### src/rtl/i2c_bus_arbiter_if.sv
// Shared-bus connection bundle between the I2C bus arbiter and its requesters.
interface i2c_bus_arbiter_if #(
  parameter int REQUESTER_COUNT = 4
);
  logic [REQUESTER_COUNT-1:0] request;
  logic [REQUESTER_COUNT-1:0] grant;
  logic [REQUESTER_COUNT-1:0] scl_output_in;
  logic [REQUESTER_COUNT-1:0] sda_output_in;
  logic                       scl_output;
  logic                       sda_output;
  logic                       busy;
  logic                       timeout;

  // Requester side.
  modport master (
    output request, scl_output_in, sda_output_in,
    input  grant, scl_output, sda_output, busy, timeout
  );

  // Arbiter side.
  modport slave (
    input  request, scl_output_in, sda_output_in,
    output grant, scl_output, sda_output, busy, timeout
  );
endinterface

### src/rtl/i2c_bus_arbiter.sv
// Round-robin arbiter sharing one open-drain I2C bus, with a bus-free gap between grants.
// Optional grant watchdog with per-requester lockout: define I2C_BUS_ARBITER_TIMEOUT_EN.
module i2c_bus_arbiter #(
  parameter int REQUESTER_COUNT = 4,
  parameter int GAP_CYCLES      = 500,
  parameter int TIMEOUT_CYCLES  = 10_000_000
) (
  input logic         clock,
  input logic         reset_n,
  i2c_bus_arbiter_if.slave bus
);

  localparam int unsigned RC = REQUESTER_COUNT;
  localparam int          PW = $clog2(REQUESTER_COUNT);
  localparam logic [15:0] GAP_LOAD = 16'(GAP_CYCLES - 1);
  localparam logic [RC-1:0] ONE = {{(RC-1){1'b0}}, 1'b1};

  if (REQUESTER_COUNT < 2 || REQUESTER_COUNT > 16) begin : g_bad_count
    $error("REQUESTER_COUNT out of range");
  end
  if (GAP_CYCLES < 1 || GAP_CYCLES > 65535) begin : g_bad_gap
    $error("GAP_CYCLES out of range");
  end
  if (TIMEOUT_CYCLES < 2) begin : g_bad_timeout
    $error("TIMEOUT_CYCLES out of range");
  end

  typedef enum logic [1:0] {IDLE, GRANTED, GAP} state_t;

  state_t          state;
  logic [RC-1:0]   grant_q;
  logic [PW-1:0]   pointer;
  logic [PW-1:0]   winner;
  logic [15:0]     gap_count;
  logic [RC-1:0]   eligible;
  logic            found;
  logic [PW-1:0]   pick;
  logic [PW-1:0]   pick_next;

`ifdef I2C_BUS_ARBITER_TIMEOUT_EN
  localparam logic [31:0] WD_LIMIT = 32'(TIMEOUT_CYCLES - 1);
  logic [31:0]   watchdog;
  logic [RC-1:0] lockout;
  logic          timeout_q;

  assign eligible = bus.request & ~lockout;
`else
  assign eligible = bus.request;
`endif

  // First eligible requester scanning upward from the pointer, wrapping at RC.
  always_comb begin
    int unsigned idx;
    found = 1'b0;
    pick  = '0;
    idx   = 0;
    for (int unsigned i = 0; i < RC; i++) begin
      idx = 32'(pointer) + i;
      if (idx >= RC) idx = idx - RC;
      if (!found && eligible[PW'(idx)]) begin
        found = 1'b1;
        pick  = PW'(idx);
      end
    end
    pick_next = (pick == PW'(RC - 1)) ? '0 : pick + PW'(1);
  end

  always_ff @(posedge clock or negedge reset_n) begin
    if (!reset_n) begin
      state     <= IDLE;
      grant_q   <= '0;
      pointer   <= '0;
      winner    <= '0;
      gap_count <= '0;
`ifdef I2C_BUS_ARBITER_TIMEOUT_EN
      watchdog  <= '0;
      lockout   <= '0;
      timeout_q <= 1'b0;
`endif
    end else begin
`ifdef I2C_BUS_ARBITER_TIMEOUT_EN
      // A lockout bit survives only while its request stays high.
      lockout   <= lockout & bus.request;
      timeout_q <= 1'b0;
`endif
      case (state)
        IDLE: begin
          if (found) begin
            grant_q <= ONE << pick;
            winner  <= pick;
            pointer <= pick_next;
            state   <= GRANTED;
`ifdef I2C_BUS_ARBITER_TIMEOUT_EN
            watchdog <= '0;
`endif
          end
        end
        GRANTED: begin
          if (!bus.request[winner]) begin
            grant_q   <= '0;
            gap_count <= GAP_LOAD;
            state     <= GAP;
          end
`ifdef I2C_BUS_ARBITER_TIMEOUT_EN
          else if (watchdog == WD_LIMIT) begin
            grant_q         <= '0;
            gap_count       <= GAP_LOAD;
            state           <= GAP;
            timeout_q       <= 1'b1;
            lockout[winner] <= 1'b1;
          end else begin
            watchdog <= watchdog + 32'd1;
          end
`endif
        end
        GAP: begin
          if (gap_count == '0) state <= IDLE;
          else                 gap_count <= gap_count - 16'd1;
        end
        default: state <= IDLE;
      endcase
    end
  end

  // grant_q is one-hot or zero, so AND-ing released lines passes only the owner's drive.
  assign bus.grant      = grant_q;
  assign bus.scl_output = &(bus.scl_output_in | ~grant_q);
  assign bus.sda_output = &(bus.sda_output_in | ~grant_q);
  assign bus.busy       = (state != IDLE);
`ifdef I2C_BUS_ARBITER_TIMEOUT_EN
  assign bus.timeout    = timeout_q;
`else
  assign bus.timeout    = 1'b0;
`endif

endmodule

### src/flat_wrapper.sv
// flat-port wrapper written by rule: the top's interface ports become plain ports
module i2c_bus_arbiter_flat 
#(
  parameter int REQUESTER_COUNT = 4,
  parameter int GAP_CYCLES      = 500,
  parameter int TIMEOUT_CYCLES  = 10_000_000
)
  (clock, reset_n, bus_request, bus_scl_output_in, bus_sda_output_in, bus_grant, bus_scl_output, bus_sda_output, bus_busy, bus_timeout);
  i2c_bus_arbiter_if #(.REQUESTER_COUNT(REQUESTER_COUNT)) bus_i ();
  input logic clock;
  input logic reset_n;
  input wire logic [$bits(bus_i.request)-1:0] bus_request;
  input wire logic [$bits(bus_i.scl_output_in)-1:0] bus_scl_output_in;
  input wire logic [$bits(bus_i.sda_output_in)-1:0] bus_sda_output_in;
  output wire logic [$bits(bus_i.grant)-1:0] bus_grant;
  output wire logic [$bits(bus_i.scl_output)-1:0] bus_scl_output;
  output wire logic [$bits(bus_i.sda_output)-1:0] bus_sda_output;
  output wire logic [$bits(bus_i.busy)-1:0] bus_busy;
  output wire logic [$bits(bus_i.timeout)-1:0] bus_timeout;
  assign bus_i.request = bus_request;
  assign bus_i.scl_output_in = bus_scl_output_in;
  assign bus_i.sda_output_in = bus_sda_output_in;
  assign bus_grant = bus_i.grant;
  assign bus_scl_output = bus_i.scl_output;
  assign bus_sda_output = bus_i.sda_output;
  assign bus_busy = bus_i.busy;
  assign bus_timeout = bus_i.timeout;
  i2c_bus_arbiter #(.REQUESTER_COUNT(REQUESTER_COUNT), .GAP_CYCLES(GAP_CYCLES), .TIMEOUT_CYCLES(TIMEOUT_CYCLES)) u_core (.clock(clock), .reset_n(reset_n), .bus(bus_i));
endmodule
### config.mk
export PLATFORM = asap7
export DESIGN_NAME = i2c_bus_arbiter_flat
export DESIGN_NICKNAME = d
export VERILOG_FILES = /design/src/rtl/i2c_bus_arbiter_if.sv /design/src/rtl/i2c_bus_arbiter.sv /design/src/flat_wrapper.sv
export SDC_FILE = /design/constraint.sdc
export NUM_CORES = 1
export LEC_CHECK = 0
export BUFFER_PORTS_ARGS = -buffer_cell BUFx3_ASAP7_75t_R
export CAP_MARGIN = 25
export CORE_UTILIZATION = 55
export CORNER = BC
export DETAILED_ROUTE_END_ITERATION = 7
export MAX_ROUTING_LAYER = M5
export PLACE_DENSITY = 0.89
export SKIP_CTS_REPAIR_TIMING = 1
export SYNTH_ARGS = -nofsm -noshare
export SYNTH_HDL_FRONTEND = slang
export SYNTH_SLANG_ARGS = --single-unit
### constraint.sdc
# times in ps, capacitances in fF
create_clock -name clock -period 240 [get_ports clock]
set_input_delay 12 -clock clock [delete_from_list [all_inputs] [get_ports clock]]
set_output_delay 12 -clock clock [all_outputs]
set_load 0.5 [all_outputs]
==> Implementation_results.wiki, run 1 <==
{| class="wikitable"
! Metric !! Value
|-
| Initial core utilization || 0.5641
|-
| TritonRoute pass-1 iters || 2
|-
| Peak clock frequency supported by timing || 4625 MHz
|-
| Critical path data required time || 279 ps
|-
| Clock edge transition at the registers on the reported setup and hold paths || 32 ps
|-
| Post-synthesis area per instance || 0.1393 sq um
|-
| Total placed cells including tap cells || 279
|-
| Floorplan die area || 78.55 sq um
|-
| DR iter-0 viols || 35
|-
| Proportion of register bits with asynchronous set or reset after synthesis || 1.000
|-
| Worst skew pair latency || 37 ps
|-
| Maximum net fanout on the critical path || 21
|-
| Wirelength per Cell || 1.467 microns
|-
| Syn-to-layout area delta || 17.16%
|-
| Total Wirelength || 418 microns
|-
| Smallest setup slack after layout || 23.77 ps
|-
| Pin slew with the least headroom to its limit || 80.47 ps
|-
| Setup repair after global routing missed its margin || no
|-
| Proportion of synthesized chip area in sequential cells || 0.3804
|-
| Master of the slowest instance on the critical path || DFFASRHQNx1
|-
| Critical path class || reg2reg
|-
| Critical path endpoint category || register
|-
| Post-route fraction of the period consumed by the critical path || 0.9009
|-
| Static Leakage || 16.00 nW
|-
| Net count of the finished layout || 250
|-
| PD cells || 25220 mW/mm^2
|-
| Data arrival time of the worst path || 255 ps
|-
| Chip Width || 8.863 microns
|-
| Maximum clock insertion buffer count || 2
|-
| Number of endpoints with negative hold slack in the final report || 0
|-
| Count of nets left with antenna violations after detail routing || 0
|-
| Worst hold margin || 3.246 ps
|-
| Worst slew margin relative to its limit || 0.7485
|-
| Number of primary I/O pins || 22
|-
| Top cell family by delay on the critical path || simple AND/OR/NAND/NOR gates
|-
| Maximum clock skew at final layout || 3.639 ps
|-
| Overflow after GRT || 0
|-
| Clock root buffer master || BUFx2
|-
| Die outline height || 8.863 microns
|-
| Mean number of vias per cell || 6.368
|-
| TritonCTS buffer count || 3
|-
| Via count of the first global-routing pass || 1645
|-
| Global placer's final weighted congestion || 0.4952
|-
| Synth unique cells || 40
|-
| Util after Layout || 0.6610
|-
| Design Power || 0.7655 mW
|-
| Yosys warnings || 1
|-
| Number of cell rows || 25
|-
| Post-placement worst setup slack || 26.87 ps
|-
| Total number of vias || 1815
|-
| Number of cells produced by synthesis || 186
|-
| Fraction of final layout cells sized beyond drive strength 1 || 0.4000
|-
| Peak per-stage delay on the critical path || 60 ps
|-
| Buffer and inverter count on the worst path || 0
|-
| Port Buffer Count || 20
|-
| Post-layout minimum cycle time || 216.2 ps
|-
| CTS tree || done
|-
| Class of the tightest hold or removal check || in2async
|-
| Max-slew violation total from the final report || 0
|-
| Status || finished clean
|-
| Placement Cell Area || 29.82 sq um
|-
| Final sum of negative setup slack || 0 ps
|-
| Clk sink count || 26
|-
| Worst supply voltage drop on vdd || 5.547 mV
|-
| Type of origin of the critical path || register
|-
| Register bit total from synthesis || 26
|-
| Max cap viols || 0
|-
| Dominant synthesized flop cell || DFFASRHQNx1
|-
| Detailed placer's ending HPWL || 331.9 microns
|-
| Critical path, cell by cell || AND4x2 > AND5x2 > NOR2x2 > OA211x2 > OA21x2
|-
| Synth Cell Area || 25.91 sq um
|-
| Total global-route track usage || 0.09083
|-
| Core Box Area || 45.93 sq um
|-
| Maximum level of the CTS H-tree || 1
|-
| Pin count of the biggest net entering global routing || 27
|-
| Finish-stage setup viols || 0
|-
| Number of diodes added for antenna fixing || 0
|-
| Final non-filler cell total || 285
|-
| Wire length of the first global-routing pass || 709 microns
|-
| Residual DRC || 0
|-
| Cell area after layout || 30.36 sq um
|-
| Final-layout fill cell count || 248
|}
area by class of cell:
cell class                      count  area, sq um  area share
Sequential cell                    26        9.856      0.3247
Timing Repair Buffer               30        2.654     0.08742
Clock buffer                        4       0.3937     0.01297
Tap cell                           50        1.458     0.04803
Tie cell                           27        1.181     0.03890
Inverter                           28        1.225     0.04035
Multi-Input combinational cell    120        13.59      0.4476
final timing paths:
kind                                                 startpoint                               end  slack [ps]  cells past startpoint
worst max register to register  u_core.gap_count[1]$_DFFE_PN0P_   u_core.gap_count[6]$_DFFE_PN0P_          24                      5
worst min-delay path                                    reset_n  u_core.gap_count[14]$_DFFE_PN0P_           3                      3
worst max-delay path            u_core.gap_count[1]$_DFFE_PN0P_   u_core.gap_count[6]$_DFFE_PN0P_          24                      5
max in group asynchronous                               reset_n     u_core.pointer[0]$_DFFE_PN0P_         217                      3
worst min register to register     u_core.winner[0]$_DFFE_PN0P_      u_core.winner[0]$_DFFE_PN0P_          40                      1
min in group clock                               bus_request[3]   u_core.bus.grant[0]$_DFFE_PN0P_          15                      5
power by group:
group | internal [mW] | leakage (nW) | switching, mW | total, mW
clock | 0.0360 | 0.283 | 0.0487 | 0.0846
combinational | 0.205 | 12.8 | 0.221 | 0.426
sequential | 0.201 | 2.94 | 0.0543 | 0.255
total | 0.442 | 16.0 | 0.324 | 0.765
worst min-delay path, delay by kind of cell:
family                 cells  cell delay, ps
buffers and inverters      3              59
cells by family (layout without fill, tap and decap cells):
| family | after synthesis | in the layout | share of synthesized area |
|---|---|---|---|
| flops | 26 | 26 | 0.3804 |
| other cells | 2 | 27 | 0.003376 |
| simple gates | 59 | 59 | 0.2313 |
| buf+inv | 38 | 62 | 0.09173 |
| xor+xnor | 3 | 3 | 0.01857 |
| compound gates | 58 | 58 | 0.2746 |
registers in the layout, summed over array words and instances, names as in the netlist:
register and cells:
u_core.gap_count 16, u_core.bus.grant 4, u_core.pointer 2, u_core.state 2, u_core.winner 2
layout by cell type (no fill, tap or decap), types with 2 or more instances in the layout:
cell type     n
OR2x2         6
OA21x2       15
OR4x1         3
DFFASRHQNx1  26
AND4x2        3
NAND2x1       8
AND3x1        5
AO21x2        7
TIEHIx1      26
AND4x1        3
AO32x1        2
OR3x1         2
NOR2x1       11
AOI211x1      7
AO21x1        4
BUFx2         5
OA211x2       8
INVx1        28
OAI21x1       6
XNOR2x2       2
AO221x1       2
OR5x1         2
BUFx3        27
OA22x2        3
AND2x2        8
synthesized netlist by cell type, types with 4 or more instances:
cell | instances | share of area
AND2x2 | 8 | 0.027
DFFASRHQNx1 | 26 | 0.38
OR2x2 | 6 | 0.020
OAI21x1 | 6 | 0.027
INVx1 | 28 | 0.047
NAND2x1 | 8 | 0.027
AO21x2 | 7 | 0.028
AOI211x1 | 7 | 0.047
BUFx6f | 4 | 0.023
OA21x2 | 15 | 0.059
AND3x1 | 5 | 0.017
OA211x2 | 8 | 0.036
NOR2x1 | 11 | 0.037
AO21x1 | 4 | 0.014
metal layers:
metal,GRT usage,wire length (microns)
M7,-,0
M6,-,0
M5,0.02492,18
M4,0.01374,29
M3,0.1518,224
M2,0.1464,145
(Power assumes the default switching activity.)
==> run 2, diff against run 1 <==
Settings changed: CORE_MARGIN from default to 1.2.
==> Implementation_results.wiki, run 2 (synthesis gave the netlist of run 1 again) <==
{| class="wikitable"
! Metric !! Value
|-
| Most frequent cells in the layout || INVx1 (28), DFFASRHQNx1 (26), TIEHIx1 (26), BUFx3 (22), OA21x2 (15)
|-
| Critical path class || reg2reg
|-
| M3 wirelength from detailed routing || 210 microns (-6.3%)
|-
| Fraction of final layout cells sized beyond drive strength 1 || 0.3896 (-0.01039)
|-
| Number of cell rows || 24 (-4.0%)
|-
| Maximum net fanout on the critical path || 21 (unchanged)
|-
| Via count of the first global-routing pass || 1684 (+2.4%)
|-
| TritonRoute pass-1 iters || 3 (+1)
|-
| Detailed placer's ending HPWL || 315.7 microns (-4.9%)
|-
| Mean number of vias per cell || 6.380 (+0.18%)
|-
| Critical path endpoint category || register
|-
| Number of diodes added for antenna fixing || 0 (unchanged)
|-
| Global placer's final weighted congestion || 0.5033 (+1.6%)
|-
| Post-layout minimum cycle time || 219.2 ps (+2.957 ps)
|-
| Total Wirelength || 411 microns (-1.7%)
|-
| Max cap viols || 0 (unchanged)
|-
| Wirelength per Cell || 1.473 microns (+0.44%)
|-
| Class of the tightest hold or removal check || in2async
|-
| Routed M4 length || 23 microns (-21%)
|-
| Overflow after GRT || 0 (unchanged)
|-
| Final-layout fill cell count || 226 (-8.9%)
|-
| Status || finished clean
|-
| Syn-to-layout area delta || 15.42%
|-
| PD cells || 25020 mW/mm^2 (-0.78%)
|-
| Maximum clock insertion buffer count || 2 (unchanged)
|-
| Final non-filler cell total || 279 (-2.1%)
|-
| Net count of the finished layout || 246 (-1.6%)
|-
| Number of primary I/O pins || 22 (unchanged)
|-
| Worst slew margin relative to its limit || 0.7465 (-0.002048)
|-
| Maximum level of the CTS H-tree || 1 (unchanged)
|-
| Critical path data required time || 280 ps (about the same)
|-
| Post-route fraction of the period consumed by the critical path || 0.9133 (+0.01232)
|-
| Total placed cells including tap cells || 273 (-2.2%)
|-
| Chip Width || 9.263 microns (+4.5%)
|-
| Final sum of negative setup slack || 0 ps (unchanged)
|-
| Initial core utilization || 0.5876 (+0.02350)
|-
| Count of nets left with antenna violations after detail routing || 0 (unchanged)
|-
| Peak clock frequency supported by timing || 4562 MHz (-1.3%)
|-
| Static Leakage || 15.57 nW (-2.7%)
|-
| Pin slew with the least headroom to its limit || 81.12 ps (+0.6555 ps)
|-
| Worst supply voltage drop on vdd || 6.081 mV (+9.6%)
|-
| Pin count of the biggest net entering global routing || 27 (unchanged)
|-
| Worst skew pair latency || 38 ps (about the same)
|-
| Clk sink count || 26 (unchanged)
|-
| Maximum clock skew at final layout || 3.772 ps (+0.1323 ps)
|-
| TritonCTS buffer count || 3 (unchanged)
|-
| Type of origin of the critical path || register
|-
| DR iter-0 viols || 36 (+2.9%)
|-
| Setup repair after global routing missed its margin || no
|-
| Port Buffer Count || 20 (unchanged)
|-
| Number of endpoints with negative hold slack in the final report || 0 (unchanged)
|-
| Largest register by flop count || u_core.gap_count
|-
| Core Box Area || 44.09 sq um (-4.0%)
|-
| Flip-flop count of the largest register after layout || 16 (unchanged)
|-
| Finish-stage setup viols || 0 (unchanged)
|-
| Floorplan die area || 85.80 sq um (+9.2%)
|-
| Clock edge transition at the registers on the reported setup and hold paths || 34 ps (+2 ps)
|-
| Clock root buffer master || BUFx2
|-
| Max-slew violation total from the final report || 0 (unchanged)
|-
| Total number of vias || 1780 (-1.9%)
|-
| M2 WL || 158 microns (+9.0%)
|-
| Data arrival time of the worst path || 259 ps (+4 ps)
|-
| Die outline height || 9.263 microns (+4.5%)
|-
| CTS tree || done
|-
| Wire length of the first global-routing pass || 715 microns (+0.85%)
|-
| Worst hold margin || 2.461 ps (-0.7848 ps)
|-
| Design Power || 0.7482 mW (-2.3%)
|-
| Most common cell after layout, fill and taps aside || INVx1
|-
| Total global-route track usage || 0.07996 (-0.01087)
|-
| Residual DRC || 0 (unchanged)
|}
==> run 2: cell types whose count changed in the layout (fill, tap and decap cells not counted), sizes merged <==
cell	change
BUF	-5
INV	+1
==> run 2: worst paths after layout <==
| check | cells past startpoint | slack [ps] | end | startpoint |
|---|---|---|---|---|
| max | 5 | 21 | u_core.gap_count[6]$_DFFE_PN0P_ | u_core.gap_count[1]$_DFFE_PN0P_ |
| min | 3 | 2 | u_core.gap_count[14]$_DFFE_PN0P_ | reset_n |
| max reg2reg | 5 | 21 | u_core.gap_count[6]$_DFFE_PN0P_ | u_core.gap_count[1]$_DFFE_PN0P_ |
| min reg2reg | 1 | 40 | u_core.gap_count[15]$_DFFE_PN0P_ | u_core.gap_count[15]$_DFFE_PN0P_ |
| max in group asynchronous | 3 | 216 | u_core.bus.grant[2]$_DFFE_PN0P_ | reset_n |
| min in group clock | 5 | 15 | u_core.bus.grant[0]$_DFFE_PN0P_ | bus_request[3] |
==> run 2: critical path: stages, from the launching register on <==
cell and delay (ps):
DFFASRHQNx1 61, AND4x2 39, AND5x2 34, NOR2x2 30, OA211x2 35, OA21x2 17
==> run 2: area by class of cell <==
cell class,count,area (sq um),area share
clock buffer,3,0.2187,0.007314
tap,48,1.400,0.04681
timing repair buffer,26,2.362,0.07899
multi-input combinational,120,13.59,0.4544
tie,27,1.181,0.03949
clock inverter,1,0.07290,0.002438
inverter,28,1.225,0.04096
sequential,26,9.856,0.3296
==> run 2: where the power goes <==
part | leakage [nW] | switching (mW) | internal [mW] | total (mW)
sequential | 2.94 | 0.0602 | 0.201 | 0.261
clock | 0.179 | 0.0510 | 0.0198 | 0.0708
combinational | 12.5 | 0.216 | 0.200 | 0.416
==> run 2: metrics by stage <==
stage / utilization / instance area [sq um] / setup WS (ps)
after global placement: 0.6683 / 29.47 / 30.12
after floorplan: - / 27.00 / 43.49
after CTS: 0.6749 / 29.76 / 25.25
final: 0.6782 / 29.90 / 20.82
after global routing: 0.6782 / 29.90 / 17.97
after detailed placement: 0.6683 / 29.47 / 26.05
==> run 2: metal layers <==
layer	share of wire	track usage
M5	0.044	0.01949
M7	0	-
M3	0.51	0.1277
M6	0	-
M2	0.38	0.1392
M4	0.056	0.01079
==> run 3, diff against run 2 <==
==> constraint.sdc (replaced) <==
# times in ps, capacitances in fF
create_clock -name clock -period 240 [get_ports clock]
set_input_delay 48 -clock clock [delete_from_list [all_inputs] [get_ports clock]]
set_output_delay 48 -clock clock [all_outputs]
set_load 0.5 [all_outputs]
==> Implementation_results.wiki, run 3 (synthesis gave the netlist of run 1 again) <==
{| class="wikitable"
! Metric !! Value
|-
| Wirelength per Cell || 1.486 microns (+0.85%)
|-
| Number of primary I/O pins || 22 (unchanged)
|-
| Port Buffer Count || 20 (unchanged)
|-
| Flip-flop count of the largest register after layout || 16 (unchanged)
|-
| Residual DRC || 0 (unchanged)
|-
| Detailed placer's ending HPWL || 321.2 microns (+1.7%)
|-
| Worst supply voltage drop on vdd || 5.528 mV (-9.1%)
|-
| Maximum level of the CTS H-tree || 1 (unchanged)
|-
| Total global-route track usage || 0.07844 (-0.001513)
|-
| Class of the tightest hold or removal check || in2async
|-
| M2 WL || 160 microns (+1.3%)
|-
| Overflow after GRT || 0 (unchanged)
|-
| DR iter-0 viols || 71 (+97%)
|-
| Number of cell rows || 24 (unchanged)
|-
| Peak clock frequency supported by timing || 4604 MHz (+0.90%)
|-
| Finish-stage setup viols || 0 (unchanged)
|-
| Worst skew pair latency || 38 ps (about the same)
|-
| Final sum of negative setup slack || 0 ps (unchanged)
|-
| Wire length of the first global-routing pass || 699 microns (-2.2%)
|-
| Critical path class || reg2reg
|-
| Max-slew violation total from the final report || 0 (unchanged)
|-
| Post-route fraction of the period consumed by the critical path || 0.9051 (-0.008170)
|-
| Critical path data required time || 277 ps (-3 ps)
|-
| Data arrival time of the worst path || 254 ps (-5 ps)
|-
| Most frequent cells in the layout || INVx1 (28), DFFASRHQNx1 (26), TIEHIx1 (26), BUFx3 (24), OA21x2 (15)
|-
| CTS tree || done
|-
| Die outline height || 9.263 microns (unchanged)
|-
| Number of endpoints with negative hold slack in the final report || 0 (unchanged)
|-
| Count of nets left with antenna violations after detail routing || 0 (unchanged)
|-
| Status || finished clean
|-
| Total Wirelength || 413 microns (+0.49%)
|-
| TritonCTS buffer count || 3 (unchanged)
|-
| Clock edge transition at the registers on the reported setup and hold paths || 34 ps (about the same)
|-
| Via count of the first global-routing pass || 1637 (-2.8%)
|-
| Pin slew with the least headroom to its limit || 66.28 ps (-14.85 ps)
|-
| M3 wirelength from detailed routing || 210 microns (unchanged)
|-
| Static Leakage || 15.49 nW (-0.56%)
|-
| Setup repair after global routing missed its margin || no
|-
| Maximum clock skew at final layout || 3.751 ps (-0.02074 ps)
|-
| TritonRoute pass-1 iters || 3 (unchanged)
|-
| Fraction of final layout cells sized beyond drive strength 1 || 0.3870 (-0.002654)
|-
| Chip Width || 9.263 microns (unchanged)
|-
| Total number of vias || 1764 (-0.90%)
|-
| Clk sink count || 26 (unchanged)
|-
| Max cap viols || 0 (unchanged)
|-
| Type of origin of the critical path || register
|-
| Post-layout minimum cycle time || 217.2 ps (-1.961 ps)
|-
| Largest register by flop count || u_core.gap_count
|-
| Routed M4 length || 23 microns (unchanged)
|-
| Pin count of the biggest net entering global routing || 27 (unchanged)
|-
| Clock root buffer master || BUFx2
|-
| Initial core utilization || 0.5876 (unchanged)
|-
| Number of diodes added for antenna fixing || 0 (unchanged)
|-
| Core Box Area || 44.09 sq um (unchanged)
|-
| Critical path endpoint category || register
|-
| Syn-to-layout area delta || 14.97%
|-
| Mean number of vias per cell || 6.345 (-0.54%)
|-
| Util after Layout || 0.6756 (-0.002646)
|-
| Net count of the finished layout || 245 (-0.41%)
|-
| Floorplan die area || 85.80 sq um (unchanged)
|-
| Global placer's final weighted congestion || 0.5116 (+1.6%)
|-
| PD cells || 25040 mW/mm^2 (about the same)
|-
| Most common cell after layout, fill and taps aside || INVx1
|-
| Maximum net fanout on the critical path || 21 (unchanged)
|-
| Maximum clock insertion buffer count || 2 (unchanged)
|-
| Worst slew margin relative to its limit || 0.7929 (+0.04641)
|}
==> run 3: cell types whose count changed in the layout (fill, tap and decap cells not counted), sizes merged <==
cell / previous run / this run
BUF: 29 / 28
==> run 3: where the power goes <==
group          total, mW  switching (mW)  internal (mW)  leakage (nW)
registers          0.262          0.0615          0.201          2.94
logic              0.412           0.212          0.200          12.4
clock network     0.0710          0.0513         0.0198         0.179
total              0.746           0.325          0.421          15.5
==> run 3: final timing paths <==
path                                                      start                              end  slack [ps]  depth (start not counted)
worst max-delay path            u_core.gap_count[1]$_DFFE_PN0P_  u_core.gap_count[6]$_DFFE_PN0P_          23                          5
worst min register to register     u_core.winner[0]$_DFFE_PN0P_     u_core.winner[0]$_DFFE_PN0P_          41                          1
max in group asynchronous                               reset_n  u_core.gap_count[8]$_DFFE_PN0P_         211                          1
worst min-delay path                                    reset_n  u_core.gap_count[0]$_DFFE_PN0P_           9                          1
worst max register to register  u_core.gap_count[1]$_DFFE_PN0P_  u_core.gap_count[6]$_DFFE_PN0P_          23                          5
min in group clock                 u_core.winner[0]$_DFFE_PN0P_     u_core.winner[0]$_DFFE_PN0P_          41                          1
==> run 3: through the flow <==
step	instances	setup slack, ps	cell area, sq um	power, mW	hold WS, ps
final	278	22.78	29.79	0.7457	8.789
after global routing	278	16.62	29.79	0.7793	8.694
after CTS	278	23.38	29.79	0.7483	9.911
after detailed placement	274	27.24	29.50	0.6789	40.60
after global placement	274	29.77	29.50	0.6728	40.29
after floorplan	211	43.49	27.00	0.6316	31.10
==> run 3: metal layers <==
layer,up-vias,GRT usage,share of wire
M7,-,-,0
M6,0,-,0
M5,0,0.02096,0.044
M4,20,0.01126,0.056
M3,74,0.1205,0.51
M2,963,0.1400,0.39
M1,707,-,-
==> run 3: final cells by class <==
class	count	area (sq um)
inverter	28	1.225
tie	27	1.181
multi-input combinational	120	13.59
timing repair buffer	25	2.245
clock inverter	1	0.07290
fill	240	14.30
clock buffer	3	0.2187
sequential	26	9.856
tap	48	1.400
==> run 3: critical path, cell delays in order (launching register included) <==
cell	delay [ps]
DFFASRHQNx1	60
AND4x2	38
AND5x2	34
NOR2x2	32
OA211x2	35
OA21x2	17
